$ cat src/rtl/neural_network_pkg.sv
// Shared types, limits and helpers for the neural-network layer sequencing blocks.
package neural_network_pkg;

   localparam int unsigned MAX_MAC_LATENCY = 7;

   typedef enum logic [2:0] {
      IDLE  = 3'd0,
      MAC   = 3'd1,
      BIAS  = 3'd2,
      DRAIN = 3'd3,
      WRITE = 3'd4,
      DONE  = 3'd5
   } scheduler_state;

   typedef enum logic [1:0] {
      ACT_NONE    = 2'd0,
      ACT_RELU    = 2'd1,
      ACT_SIGMOID = 2'd2,
      ACT_TANH    = 2'd3
   } activation_type;

   // Index width that stays at least one bit for single-entry ranges.
   function automatic int unsigned idx_width(input int unsigned n);
      return (n > 1) ? $clog2(n) : 1;
   endfunction

endpackage

$ cat src/rtl/dense_layer_scheduler_wrap_counter.sv
// Modulo-MODULUS up-counter with synchronous clear; terminal_c_o marks the increment that wraps to 0.
module wrap_counter
   import neural_network_pkg::*;
#(
   parameter int unsigned MODULUS = 4,
   parameter int unsigned WIDTH   = idx_width(MODULUS)
) (
   input  logic             clock_i,
   input  logic             reset_ni,
   input  logic             clear_i,
   input  logic             incr_i,
   output logic [WIDTH-1:0] count_o,
   output logic [WIDTH-1:0] count_next_c_o,
   output logic             terminal_c_o
);

   localparam logic [WIDTH-1:0] LAST = WIDTH'(MODULUS - 1);

   logic [WIDTH-1:0] count_q, count_d;
   logic             at_last;

   assign at_last = (count_q == LAST);

   always_comb begin
      count_d = count_q;
      if (clear_i) begin
         count_d = '0;
      end else if (incr_i) begin
         count_d = at_last ? '0 : count_q + WIDTH'(1);
      end
   end

   always_ff @(posedge clock_i or negedge reset_ni) begin
      if (!reset_ni) begin
         count_q <= '0;
      end else begin
         count_q <= count_d;
      end
   end

   assign count_o        = count_q;
   assign count_next_c_o = count_d;
   assign terminal_c_o   = incr_i & ~clear_i & at_last;

endmodule

$ cat src/rtl/dense_layer_scheduler.sv
// Serial sequencer driving one shared MAC/activation datapath through every neuron of a dense layer.
// Define DENSE_LAYER_SCHEDULER_QUEUE_EN to remember one start request that arrives while busy.
module dense_layer_scheduler
   import neural_network_pkg::*;
#(
   parameter int unsigned NUM_INPUTS  = 4,
   parameter int unsigned NUM_NEURONS = 4,
   parameter int unsigned MAC_LATENCY = 1,
   parameter int unsigned ADDR_WIDTH  = $clog2(NUM_NEURONS * (NUM_INPUTS + 1)),
   localparam int unsigned IDX_W      = idx_width(NUM_INPUTS),
   localparam int unsigned NEU_W      = idx_width(NUM_NEURONS)
) (
   input  logic                  clock_i,
   input  logic                  reset_ni,
   input  logic                  inputs_ready_i,
   output logic                  busy_o,
   output logic [IDX_W-1:0]      input_index_o,
   output logic [ADDR_WIDTH-1:0] weight_address_o,
   output logic                  mac_clear_o,
   output logic                  mac_enable_o,
   output logic                  bias_enable_o,
   output logic                  output_write_o,
   output logic [NEU_W-1:0]      output_index_o,
   output logic                  outputs_ready_o
);

   localparam int unsigned DRAIN_MOD = (MAC_LATENCY > 0) ? MAC_LATENCY : 1;
   localparam int unsigned DRAIN_W   = idx_width(DRAIN_MOD);

   scheduler_state state_q, state_d;

   logic               k_clr, k_inc, k_term;
   logic               n_clr, n_inc, n_term;
   logic               d_clr, d_inc, d_term;
   logic [IDX_W-1:0]   k_count, k_next;
   logic [NEU_W-1:0]   n_count, n_next;
   logic [DRAIN_W-1:0] d_count, d_next;
   logic               restart_c;

   // Counter controls depend only on the current state, so the terminal pulses feed the FSM loop-free.
   assign k_clr = (state_q == IDLE);
   assign k_inc = (state_q == MAC);
   assign n_clr = (state_q == IDLE);
   assign n_inc = (state_q == WRITE);
   assign d_clr = (state_q == BIAS);
   assign d_inc = (state_q == DRAIN);

   wrap_counter #(.MODULUS(NUM_INPUTS), .WIDTH(IDX_W)) u_input_cnt (
      .clock_i        (clock_i),
      .reset_ni       (reset_ni),
      .clear_i        (k_clr),
      .incr_i         (k_inc),
      .count_o        (k_count),
      .count_next_c_o (k_next),
      .terminal_c_o   (k_term)
   );

   wrap_counter #(.MODULUS(NUM_NEURONS), .WIDTH(NEU_W)) u_neuron_cnt (
      .clock_i        (clock_i),
      .reset_ni       (reset_ni),
      .clear_i        (n_clr),
      .incr_i         (n_inc),
      .count_o        (n_count),
      .count_next_c_o (n_next),
      .terminal_c_o   (n_term)
   );

   wrap_counter #(.MODULUS(DRAIN_MOD), .WIDTH(DRAIN_W)) u_drain_cnt (
      .clock_i        (clock_i),
      .reset_ni       (reset_ni),
      .clear_i        (d_clr),
      .incr_i         (d_inc),
      .count_o        (d_count),
      .count_next_c_o (d_next),
      .terminal_c_o   (d_term)
   );

   logic counts_unused;
   assign counts_unused = ^{k_count, n_count, d_count, d_next};

`ifdef DENSE_LAYER_SCHEDULER_QUEUE_EN
   logic pend_q, pend_d;

   // One-deep pending start: set while busy, consumed by the DONE cycle.
   always_comb begin
      pend_d = pend_q;
      if (state_q == DONE) begin
         pend_d = 1'b0;
      end else if ((state_q != IDLE) && inputs_ready_i) begin
         pend_d = 1'b1;
      end
   end

   always_ff @(posedge clock_i or negedge reset_ni) begin
      if (!reset_ni) begin
         pend_q <= 1'b0;
      end else begin
         pend_q <= pend_d;
      end
   end

   assign restart_c = pend_q | inputs_ready_i;
`else
   assign restart_c = 1'b0;
`endif

   always_ff @(posedge clock_i or negedge reset_ni) begin
      if (!reset_ni) begin
         state_q <= IDLE;
      end else begin
         state_q <= state_d;
      end
   end

   always_comb begin
      state_d = state_q;
      unique case (state_q)
         IDLE:  if (inputs_ready_i) state_d = MAC;
         MAC:   if (k_term) state_d = BIAS;
         BIAS:  state_d = (MAC_LATENCY != 0) ? DRAIN : WRITE;
         DRAIN: if (d_term) state_d = WRITE;
         WRITE: state_d = n_term ? DONE : MAC;
         DONE:  state_d = restart_c ? MAC : IDLE;
         default: state_d = IDLE;
      endcase
   end

   logic                  busy_q, busy_d;
   logic [IDX_W-1:0]      input_index_q, input_index_d;
   logic [ADDR_WIDTH-1:0] weight_address_q, weight_address_d;
   logic                  mac_clear_q, mac_clear_d;
   logic                  mac_enable_q, mac_enable_d;
   logic                  bias_enable_q, bias_enable_d;
   logic                  output_write_q, output_write_d;
   logic [NEU_W-1:0]      output_index_q, output_index_d;
   logic                  outputs_ready_q, outputs_ready_d;
   logic [ADDR_WIDTH-1:0] neuron_base;

   assign neuron_base = ADDR_WIDTH'(n_next) * ADDR_WIDTH'(NUM_INPUTS + 1);

   // Outputs are decoded from the upcoming state and counts, then registered.
   always_comb begin
      busy_d           = (state_d != IDLE);
      input_index_d    = input_index_q;
      weight_address_d = weight_address_q;
      output_index_d   = output_index_q;
      mac_clear_d      = 1'b0;
      mac_enable_d     = 1'b0;
      bias_enable_d    = 1'b0;
      output_write_d   = 1'b0;
      outputs_ready_d  = 1'b0;
      unique case (state_d)
         MAC: begin
            mac_enable_d     = 1'b1;
            mac_clear_d      = (k_next == '0);
            input_index_d    = k_next;
            weight_address_d = neuron_base + ADDR_WIDTH'(k_next);
         end
         BIAS: begin
            bias_enable_d    = 1'b1;
            weight_address_d = neuron_base + ADDR_WIDTH'(NUM_INPUTS);
         end
         WRITE: begin
            output_write_d = 1'b1;
            output_index_d = n_next;
         end
         DONE: outputs_ready_d = 1'b1;
         default: ;
      endcase
   end

   always_ff @(posedge clock_i or negedge reset_ni) begin
      if (!reset_ni) begin
         busy_q           <= 1'b0;
         input_index_q    <= '0;
         weight_address_q <= '0;
         mac_clear_q      <= 1'b0;
         mac_enable_q     <= 1'b0;
         bias_enable_q    <= 1'b0;
         output_write_q   <= 1'b0;
         output_index_q   <= '0;
         outputs_ready_q  <= 1'b0;
      end else begin
         busy_q           <= busy_d;
         input_index_q    <= input_index_d;
         weight_address_q <= weight_address_d;
         mac_clear_q      <= mac_clear_d;
         mac_enable_q     <= mac_enable_d;
         bias_enable_q    <= bias_enable_d;
         output_write_q   <= output_write_d;
         output_index_q   <= output_index_d;
         outputs_ready_q  <= outputs_ready_d;
      end
   end

   assign busy_o           = busy_q;
   assign input_index_o    = input_index_q;
   assign weight_address_o = weight_address_q;
   assign mac_clear_o      = mac_clear_q;
   assign mac_enable_o     = mac_enable_q;
   assign bias_enable_o    = bias_enable_q;
   assign output_write_o   = output_write_q;
   assign output_index_o   = output_index_q;
   assign outputs_ready_o  = outputs_ready_q;

endmodule

$ cat config.mk
export PLATFORM = ihp-sg13g2
export DESIGN_NAME = dense_layer_scheduler
export DESIGN_NICKNAME = d
export VERILOG_FILES = /design/src/rtl/neural_network_pkg.sv /design/src/rtl/dense_layer_scheduler_wrap_counter.sv /design/src/rtl/dense_layer_scheduler.sv
export SDC_FILE = /design/constraint.sdc
export NUM_CORES = 1
export LEC_CHECK = 0
export ABC_AREA = 1
export BUFFER_PORTS_ARGS = -buffer_cell sg13g2_buf_2
export CAP_MARGIN = 20
export CORE_UTILIZATION = 42
export DETAILED_ROUTE_END_ITERATION = 16
export GPL_TIMING_DRIVEN = 0
export SLEW_MARGIN = 20
export SYNTH_ARGS = -nofsm -noshare
export SYNTH_HDL_FRONTEND = slang
export SYNTH_SLANG_ARGS = --single-unit
$ cat constraint.sdc
create_clock -name clock_i -period 1.3 [get_ports clock_i]
set_input_delay 0.26 -clock clock_i [delete_from_list [all_inputs] [get_ports clock_i]]
set_output_delay 0.26 -clock clock_i [all_outputs]
set_load 0.1 [all_outputs]
# After elaboration in Yosys (flattened, before gate mapping)
# Cells that the tools add are included.
[op_classes]
mux = 20
eq_ne = 10
n_reduce_logical = 5
add_sub_neg = 5
mul = 1
n_bitwise = 9
[op_table]
columns = ["op", "n"]
rows = [
  ["$pmux W3 S5", 1],
  ["$mux W2", 6],
  ["$mux W3", 4],
  ["$pmux W5 S2", 1],
  ["$eq A3 B2 Y1 const B", 3],
  ["$eq A3 B3 Y1 const B", 3],
  ["$mux W1", 8],
  ["$and A1 B1 Y1", 6],
  ["$eq A3 B1 Y1 const B", 2],
  ["$add A5 B2 Y5", 1],
  ["$add A5 B3 Y5 const B", 1],
  ["$mul A2 B3 Y5 const B", 1],
  ["$add A2 B1 Y2 const B", 2],
  ["$eq A2 B2 Y1 const B", 2],
  ["$reduce_bool A2 Y1", 2],
  ["$logic_not A3 Y1", 1],
  ["$not A1 Y1", 3],
  ["$reduce_bool A3 Y1", 1],
  ["$logic_not A2 Y1", 1],
  ["$add A1 B1 Y1 const B", 1],
]
[totals]
inputBits = 3
output_inout_bits = 15
ff_bits = 23

# Logic depth before layout (Yosys ltp)
# Gate-level depths: netlist (run 1).
[logic_depth]
ltp_word = 8
ltp_mapped = 12
mapped_depth_nobuf = 12

# Cells and area by module
# From an unflattened synthesis (run 1), not the netlist that was laid out.
[hier_totals]
cells_unflattened = 128
area_unflattened_um2 = 2072.0
[by_module_without_submodules]
columns = ["module", "area_each_um2", "cells_each", "instances"]
rows = [
  ["dense_layer_scheduler", 1616.6, 101, 1],
  ["wrap_counter at u_input_cnt ...", 179.6, 11, 2],
  ["wrap_counter at u_drain_cnt", 96.2, 5, 1],
]

# Worst setup path after synthesis (run 1)
# OpenSTA, ideal clock, no wires.
[synth_path]
kind = "reg-to-reg"
start = "reg state_q[0]"
end = "reg weight_address_q[3], in the netlist weight_address_o[3]"
path_stages_with_launch = 11
setup_time_ps = 120
required_time_ps = 1180
arrival_time_ps = 944
path_slack_ps = 236
path_buffers = 0
path_cell_list = "dfrbpq_1 nor2_2 nand3_1 nand2_1 nand2_2 nand2_2 nand3_1 nand2_2 nand3_1 nand3_1 nand2_1"
[synth_between]
elab_chain_len = 8
word_cells_on_any_way = 29
[synth_lines]
columns = ["element", "line", "source"]
rows = [
  ["start: declaration", "dense_layer_scheduler.sv:30", "scheduler_state state_q, state_d;"],
  ["start signal: assignment", "dense_layer_scheduler.sv:111", "state_q <= state_d;"],
  ["branches (longest 8 deep; another with $mul A2 B3 Y5)", "-", ""],
  ["end signal: assignment", "dense_layer_scheduler.sv:186", "weight_address_q <= weight_address_d;"],
  ["end: declaration", "dense_layer_scheduler.sv:130", "logic [ADDR_WIDTH-1:0] weight_address_q, weight_address_d;"],
]
# Several ways; the timed one is not identified.
# A chain may end at the register's enable or synchronous reset.

# Worst setup path in the final report (run 1)
[layout_path]
start = "reg state_q[2]"
end = "reg weight_address_q[2], in the netlist weight_address_o[2]"
# Same word-level chain as after synthesis.

==> results of run 1 <==
routing by layer:
metal	part of all wire, %	up-vias
Metal5	0	-
Metal4	2.6	0
Metal3	42	20
Metal2	55	344
Metal1	-	417
final timing paths:
| check | slack (ns) | to |
|---|---|---|
| setup / recovery | 0.07 | weight_address_o[2] |
| hold / removal | 0.30 | input_index_o[1] |
| setup reg to reg | 0.07 | weight_address_o[2] |
| hold reg to reg | 0.30 | input_index_o[1] |
| max in group asynchronous | 0.54 | output_index_o[1] |
| min in group asynchronous | 0.44 | u_input_cnt.count_o[0] |
state kept, by name (all words and copies together) (netlist names), 2 cells and up:
register              count
u_neuron_cnt.count_o      2
state_q                   3
input_index_o             2
weight_address_o          5
u_input_cnt.count_o       2
output_index_o            2
power breakdown:
part	total, W	switching, W	internal (W)
registers	0.00139	0.0000872	0.00130
logic	0.00151	0.00109	0.000420
clock network	0.000225	0.000143	0.0000815
cell usage after synthesis, drive strengths merged:
cell type	count
mux2	1
nand2	23
o21ai	6
xnor2	2
nand3	7
nor3	5
inv	10
a21oi	6
nor2b	2
dfrbpq	22
nor2	11
nand2b	3
a21o	1
cell type report:
cell class | instances | share of cell area [%]
timing repair buffer | 32 | 12.45
inverter | 10 | 3.004
multi-input combinational | 67 | 30.64
clock buffer | 5 | 2.146
clock inverter | 2 | 0.5150
sequential | 22 | 51.24
worst max-delay path, delay by kind of cell, from the launching register on:
| family | cells | cell delay (ns) |
|---|---|---|
| XOR/XNOR | 1 | 0.09 |
| flip-flops | 1 | 0.22 |
| AND/OR/NAND/NOR | 7 | 0.60 |
| buffers and inverters | 2 | 0.17 |
| AO/OA/AOI/OAI | 1 | 0.06 |
per-stage QoR:
step           hold slack (ns)  setup slack (ns)
6_report                0.2985           0.07286
5_1_grt                 0.3165          -0.02605
4_1_cts                 0.2997           0.03098
3_5_place_dp            0.2797           0.05592
3_3_place_gp            0.2829           0.09736
2_1_floorplan           0.2879            0.2356
logic make-up after synthesis:
| kind of cell | count (synthesis) | share of synthesized area [%] |
|---|---|---|
| xor gates and xnor gates | 2 | 1.626 |
| muxes | 1 | 1.118 |
| AOI/OAI and AO/OA | 13 | 7.114 |
| DFF | 22 | 60.37 |
| and+or+nand+nor | 51 | 26.22 |
| buffers and inverters | 10 | 3.557 |
repair_timing:
| action | in CTS | in global routing |
|---|---|---|
| setup endpoints to repair | 0 | 5 |
| hold endpoints to repair | 0 | 0 |
| resized for setup | 0 | 4 |
| setup buffers | 0 | 12 |
==> summary.txt, run 1 <==
Outcome
  – Result of the run: finished clean

Global routing
  – Maximum number of pins on one net before global-route repair: 9
  – Number of global-route vias before repair: 739
  – Global router's overall resource usage: 4.381%
  – Fraction of Metal2 tracks used by global routing: 11.30%
  – Busiest layer in global routing: Metal2
  – Metal3 layer usage reported by global route: 6.782%
  – Overall overflow remaining after global route: 0
  – Initial antenna violation count: 0
  – Wire length of the first global-routing pass: 4528 µm
  – GR Util Metal4: 0%

Worst hold path
  – Worst min path class: register to register
  – Cells on Worst Hold Path: 2
  – Beginning of the worst hold path: input_index_o[1]

Routing
  – First-iteration detailed-routing DRC count: 50
  – Mean routed wirelength per cell: 20.96 µm
  – DRC: 0
  – Wire length reported by the detailed router: 2893 µm
  – Wire length on Metal4: 74 µm
  – First-pass iteration count of the detailed router: 4
  – Remaining number of nets flagged by the antenna check after routing: 0
  – Overall via count from detail_route: 781
  – Wire length on Metal2: 1604 µm
  – Metal3 wire len: 1213 µm
  – Via density per instance: 5.659

STA
  – Post-route fraction of the period consumed by the critical path: 94.40%
  – Number of pins with negative max-slew slack in the final report: 0
  – Transition time at the pin with the least slew margin: 0.2468 ns
  – Clock tree skew after final layout: 0.008226 ns
  – Number of failing hold endpoints at the final stage: 0
  – Final TNS setup: 0 ns
  – Relative slew margins: 90.16%
  – Fmax achieved: 814.9 MHz
  – Fin crit period: 1.227 ns
  – Setup-violating endpoint count in the final report: 0
  – Number of max-fanout violations in the final report: 0

Die
  – Area of the die: 0.01004 mm²
  – Number of well-tap cells placed: 0
  – Die extent in x: 100.2 µm
  – Floorplan row count: 16
  – Std-Cell Core Area: 0.003919 mm²
  – Initial core utilization: 45.56%
  – Die outline height: 100.2 µm
  – Number of placed I/O pins: 18

Pwr
  – Reported leakage power: 125.1 nW
  – Worst vdd rail ir drop: 0.01275 V
  – Total Power: 0.003124 W
  – Power density relative to cell area: 1478 mW/mm²

Yosys
  – Portion of the post-synthesis area used by sequential elements: 60.37%
  – Cell count after synthesis: 99
  – Post-synthesis sequential element count: 22
  – Leading post-synthesis cells by cell area: dfrbpq_1, nand2_1, nand2_2, nor2_2, nand3_1
  – Top cell type's share of synthesized area: 60.37%
  – Yosys warnings: 1
  – Total standard cell area after synthesis: 0.001785 mm²
  – Net count of the mapped netlist: 102
  – Cell variety after synth: 20
  – Syn Area/Cell: 18.03 µm²
  – Largest area contributor in the netlist: dfrbpq_1

Finish
  – Finished Cell Area: 0.002114 mm²
  – Filler instances: 217
  – Proportion of layout cells with a drive suffix above 1: 34.78%
  – Non-filler instance count after layout: 138
  – Most common library cell in the layout ignoring fill and taps: buf_2
  – Layout net count: 141
  – Final Core Density: 53.94%
  – Top library cells by usage in the layout, fill and taps aside: buf_2, dfrbpq_1, buf_1
  – Area added between synthesis and finish: 18.39%
  – Multi-input combinational cell area: 647.7 µm²
  – Number of diodes: 0
  – Sequential cell area: 0.001083 mm²

Worst setup path
  – Cells on worst reg2reg path: 11
  – Endpoint class of the critical path: register
  – Arrival time of data at the critical path endpoint: 1.32 ns
  – Maximum cell stage delay along the critical path: 0.22 ns
  – Slowest stage cell, crit path: dfrbpq_2
  – Element type at the critical path start: register
  – Worst setup path start: state_q[2]
  – Worst Path Max Fanout: 5
  – Series of cell instances along the critical path: nor2_2 -> buf_1 -> nand2_2 -> nand2b_1 -> nand2_1 -> nor2_2 -> nand3_1 -> nand2_2 -> buf_1 -> xnor2_1 -> a21oi_1
  – Critical R2R Launch: state_q[2]
  – Required time at the worst-slack endpoint: 1.40 ns
  – Type of the setup path with the least slack: register to register

Clock tree
  – Clock latency at the later pin of the worst-skew pair: 0.20 ns
  – Clock-pin slew reported for the worst setup and hold paths after clock tree synthesis: 0.07 ns
  – Maximum root-to-sink buffer count: 2
  – TritonCTS clock tree: done
  – Hold-fix buffer count after cts: 0
  – Clock root buffer: buf_2
  – Number of buffers created by CTS: 5
  – H-Tree Depth: 2
  – # clock sinks: 22

Place
  – Detailed placer's ending HPWL: 2085 µm
  – Number of buffers inserted by port buffering: 17
  – DP Cell Count: 119
  – RD Place Congestion: 0.4545
  – Post-place instance area: 0.001961 mm²

Job
  – # Max-Cap Violations: 0
Note: power is estimated with default switching activity, not from simulation.
==> run 2: changes to the inputs <==
--- a/config.mk
+++ b/config.mk
@@ -5,9 +5,9 @@
 export SDC_FILE = /design/constraint.sdc
 export NUM_CORES = 1
 export LEC_CHECK = 0
-export ABC_AREA = 1
 export BUFFER_PORTS_ARGS = -buffer_cell sg13g2_buf_2
 export CAP_MARGIN = 20
+export CORE_ASPECT_RATIO = 0.9
 export CORE_UTILIZATION = 42
 export DETAILED_ROUTE_END_ITERATION = 16
 export GPL_TIMING_DRIVEN = 0
==> summary.txt, run 2 <==
Outcome
  – Result of the run: finished clean

Die
  – Number of placed I/O pins: 18 (unchanged)
  – Area of the die: 0.01174 mm² (+17%)
  – Die outline height: 104.5 µm (+4.3%)
  – Floorplan row count: 18 (+2)
  – Number of well-tap cells placed: 0 (unchanged)
  – Initial core utilization: 43.19% (-2.4 points)
  – Std-Cell Core Area: 0.005225 mm² (+33%)
  – Die extent in x: 112.3 µm (+12%)

STA
  – Transition time at the pin with the least slew margin: 0.2294 ns (-0.01734 ns)
  – Relative slew margins: 90.85% (+0.69 points)
  – Final TNS setup: 0 ns (unchanged)
  – Post-route fraction of the period consumed by the critical path: 95.81% (+1.4 points)
  – Setup WS post-layout: 0.05448 ns (-0.01838 ns)
  – Fmax achieved: 802.9 MHz (-1.5%)
  – Clock tree skew after final layout: 0.003053 ns (-0.005173 ns)
  – Setup repair after global routing missed its margin: true
  – Fin crit period: 1.246 ns (+0.01838 ns)
  – Number of max-fanout violations in the final report: 0 (unchanged)
  – Setup-violating endpoint count in the final report: 0 (unchanged)
  – Number of failing hold endpoints at the final stage: 0 (unchanged)
  – Number of pins with negative max-slew slack in the final report: 0 (unchanged)

Finish
  – Sequential cell area: 0.001078 mm² (-0.50%)
  – Flip-flop count of the largest register after layout: 5 (unchanged)
  – Multi-input combinational cell area: 990.7 µm² (+53%)
  – Top library cells by usage in the layout, fill and taps aside: dfrbpq_1, buf_2, o21ai_1
  – Layout net count: 174 (+23%)
  – Filler instances: 314 (+45%)
  – Proportion of layout cells with a drive suffix above 1: 24.56% (-10 points)
  – Area added between synthesis and finish: 14.23%
  – Number of diodes: 0 (unchanged)
  – Final Core Density: 49.34% (-4.6 points)
  – Most common library cell in the layout ignoring fill and taps: dfrbpq_1

Clock tree
  – Number of buffers created by CTS: 5 (unchanged)
  – TritonCTS clock tree: done
  – # clock sinks: 22 (unchanged)
  – Clock latency at the later pin of the worst-skew pair: 0.19 ns (about the same)
  – Maximum root-to-sink buffer count: 2 (unchanged)
  – Clock-pin slew reported for the worst setup and hold paths after clock tree synthesis: 0.04 ns (-0.03 ns)
  – Number of cells upsized or downsized after cts: 0 (unchanged)
  – Hold-fix buffer count after cts: 0 (unchanged)
  – Clock root buffer: buf_4
  – H-Tree Depth: 2 (unchanged)
  – Number of setup buffers added after CTS: 0 (unchanged)

Worst hold path
  – Worst min path class: register to register
  – Beginning of the worst hold path: output_index_o[0]
  – Hold worst-path end: output_index_o[0]
  – Cells on Worst Hold Path: 2 (unchanged)

Worst setup path
  – Buffers and inverters on the worst path: 2 (unchanged)
  – Element type at the critical path start: register
  – Most used cell, CP: a21oi_1
  – Worst Path Max Fanout: 8 (+3)
  – Type of the setup path with the least slack: register to register
  – Cells on worst reg2reg path: 7 (-4)
  – Required time at the worst-slack endpoint: 1.37 ns (-0.03 ns)
  – Arrival time of data at the critical path endpoint: 1.32 ns (about the same)
  – R2R Setup Slk: 0.05 ns (-0.02 ns)
  – Worst reg2reg endpoint: weight_address_o[1]
  – Series of cell instances along the critical path: buf_4 -> buf_1 -> a21oi_1 -> o21ai_1 -> a221oi_1 -> xor2_1 -> a21oi_1
  – Slowest stage cell, crit path: dfrbpq_1
  – Critical R2R Launch: state_q[1]
  – Endpoint class of the critical path: register
  – Top cell family by delay on the critical path: compound AO/OA/AOI/OAI gates
  – Maximum cell stage delay along the critical path: 0.23 ns (about the same)

Job
  – # Max-Cap Violations: 0 (unchanged)

Routing
  – First-iteration detailed-routing DRC count: 103 (+110%)
  – DRC: 0 (unchanged)
  – First-pass iteration count of the detailed router: 4 (unchanged)
  – Wire length reported by the detailed router: 4040 µm (+40%)
  – Remaining number of nets flagged by the antenna check after routing: 0 (unchanged)
  – Via density per instance: 6.228 (+10%)
  – Mean routed wirelength per cell: 23.63 µm (+13%)
  – Overall via count from detail_route: 1065 (+36%)

Global routing
  – Initial antenna violation count: 0 (unchanged)
  – Wire length of the first global-routing pass: 6926 µm (+53%)
  – Overall overflow remaining after global route: 0 (unchanged)
  – Global router's overall resource usage: 5.411% (+1.0 points)
  – Maximum number of pins on one net before global-route repair: 9 (unchanged)
  – Number of global-route vias before repair: 1080 (+46%)

Pwr
  – Power density relative to cell area: 1319 mW/mm² (-11%)
  – Worst vdd rail ir drop: 0.008532 V (-33%)
  – Reported leakage power: 179.6 nW (+44%)

Yosys
  – Commonest register cell after synthesis: dfrbpq_1
  – Yosys warnings: 1 (unchanged)
  – Most frequent cell after synthesis: dfrbpq_1
  – Top cell type's share of synthesized area: 47.75% (-13 points)
  – Portion of the post-synthesis area used by sequential elements: 47.75% (-13 points)
  – Most instantiated cells after synthesis: dfrbpq_1, o21ai_1, nand2_1
  – Total standard cell area after synthesis: 0.002257 mm² (+26%)
  – Cell variety after synth: 33 (+65%)
  – Leading post-synthesis cells by cell area: dfrbpq_1, o21ai_1, buf_8, mux2_1, nand2_1
  – Net count of the mapped netlist: 140 (+37%)
  – Syn Area/Cell: 16.48 µm² (-8.6%)
  – Cell count after synthesis: 137 (+38%)
  – Largest area contributor in the netlist: dfrbpq_1
  – Post-synthesis sequential element count: 22 (unchanged)

Place
  – RD Place Congestion: 0.4528 (-0.37%)
  – Number of buffers inserted by port buffering: 17 (unchanged)
  – Detailed placer's ending HPWL: 3153 µm (+51%)
  – Worst setup timing slack at the placement stage: 0.03307 ns (-0.02285 ns)
-- run 2: cell count changes after synthesis, moves of 3 or more --
cell,before,now
a21oi_1,5,10
nor2_2,7,2
nor2_1,4,11
or2_1,0,3
nand2_2,8,1
o21ai_1,6,20
nand3_1,7,2
mux2_1,0,6
buf_8,0,5
nor2b_1,2,5
-- run 2: cells by family after synthesis --
group	after synthesis	synth area share, %
and+or+nand+nor	56	22.11
AOI/OAI and AO/OA	36	15.67
DFF	22	47.75
buffers and inverters	15	8.360
muxes	6	4.823
xor gates and xnor gates	2	1.286
-- run 2: layout make-up --
class	count	share of cell area [%]
timing repair buffer	27	9.219
buffer	8	5.841
clock inverter	2	0.4222
clock buffer	5	2.815
inverter	7	1.478
sequential	22	41.80
multi-input combinational	100	38.42
-- run 2: worst max-delay path by stage --
stage                       startpoint             endpoint  slack (ns)  depth (start not counted)
3_5_place_dp                state_q[0]  weight_address_o[1]        0.03                          8
6_report                    state_q[1]  weight_address_o[1]        0.05                          7
3_3_place_gp   u_neuron_cnt.count_o[0]  weight_address_o[1]        0.21                          6
4_1_cts                     state_q[0]  weight_address_o[1]        0.01                          8
2_1_floorplan  u_neuron_cnt.count_o[1]     input_index_o[0]        0.35                          5
5_1_grt                     state_q[1]  weight_address_o[1]       -0.04                          7
-- run 2: through the flow --
stage          area (µm²)  hold slack, ns  instances  power [W]
2_1_floorplan        2257          0.3387        137   0.002734
3_3_place_gp         2411          0.2720        154   0.003030
3_5_place_dp         2484          0.2886        164   0.003094
4_1_cts              2567          0.3008        171   0.003397
5_1_grt              2578          0.3127        171   0.003593
6_report             2578          0.3007        171   0.003400
-- run 2: worst register-to-register path, stage delays in order (launching register included) --
cell and delay (ns):
dfrbpq_1 0.23, buf_4 0.11, buf_1 0.15, a21oi_1 0.10, o21ai_1 0.07, a221oi_1 0.23, xor2_1 0.16, a21oi_1 0.07
-- run 2: routing by layer --
layer / share of wire (%) / track usage (%) / vias to the layer above / wire length [µm]
Metal5: 0 / 0 / - / 0
Metal4: 3.6 / 0.3719 / 0 / 144
Metal3: 43 / 7.965 / 29 / 1747
Metal2: 53 / 14.13 / 485 / 2148
Metal1: - / - / 551 / -
-- run 2: power breakdown --
part | total [W] | internal [W] | switching (W)
Clock | 0.000293 | 0.000146 | 0.000146
Combinational | 0.00176 | 0.000611 | 0.00115
Sequential | 0.00135 | 0.00126 | 0.0000878
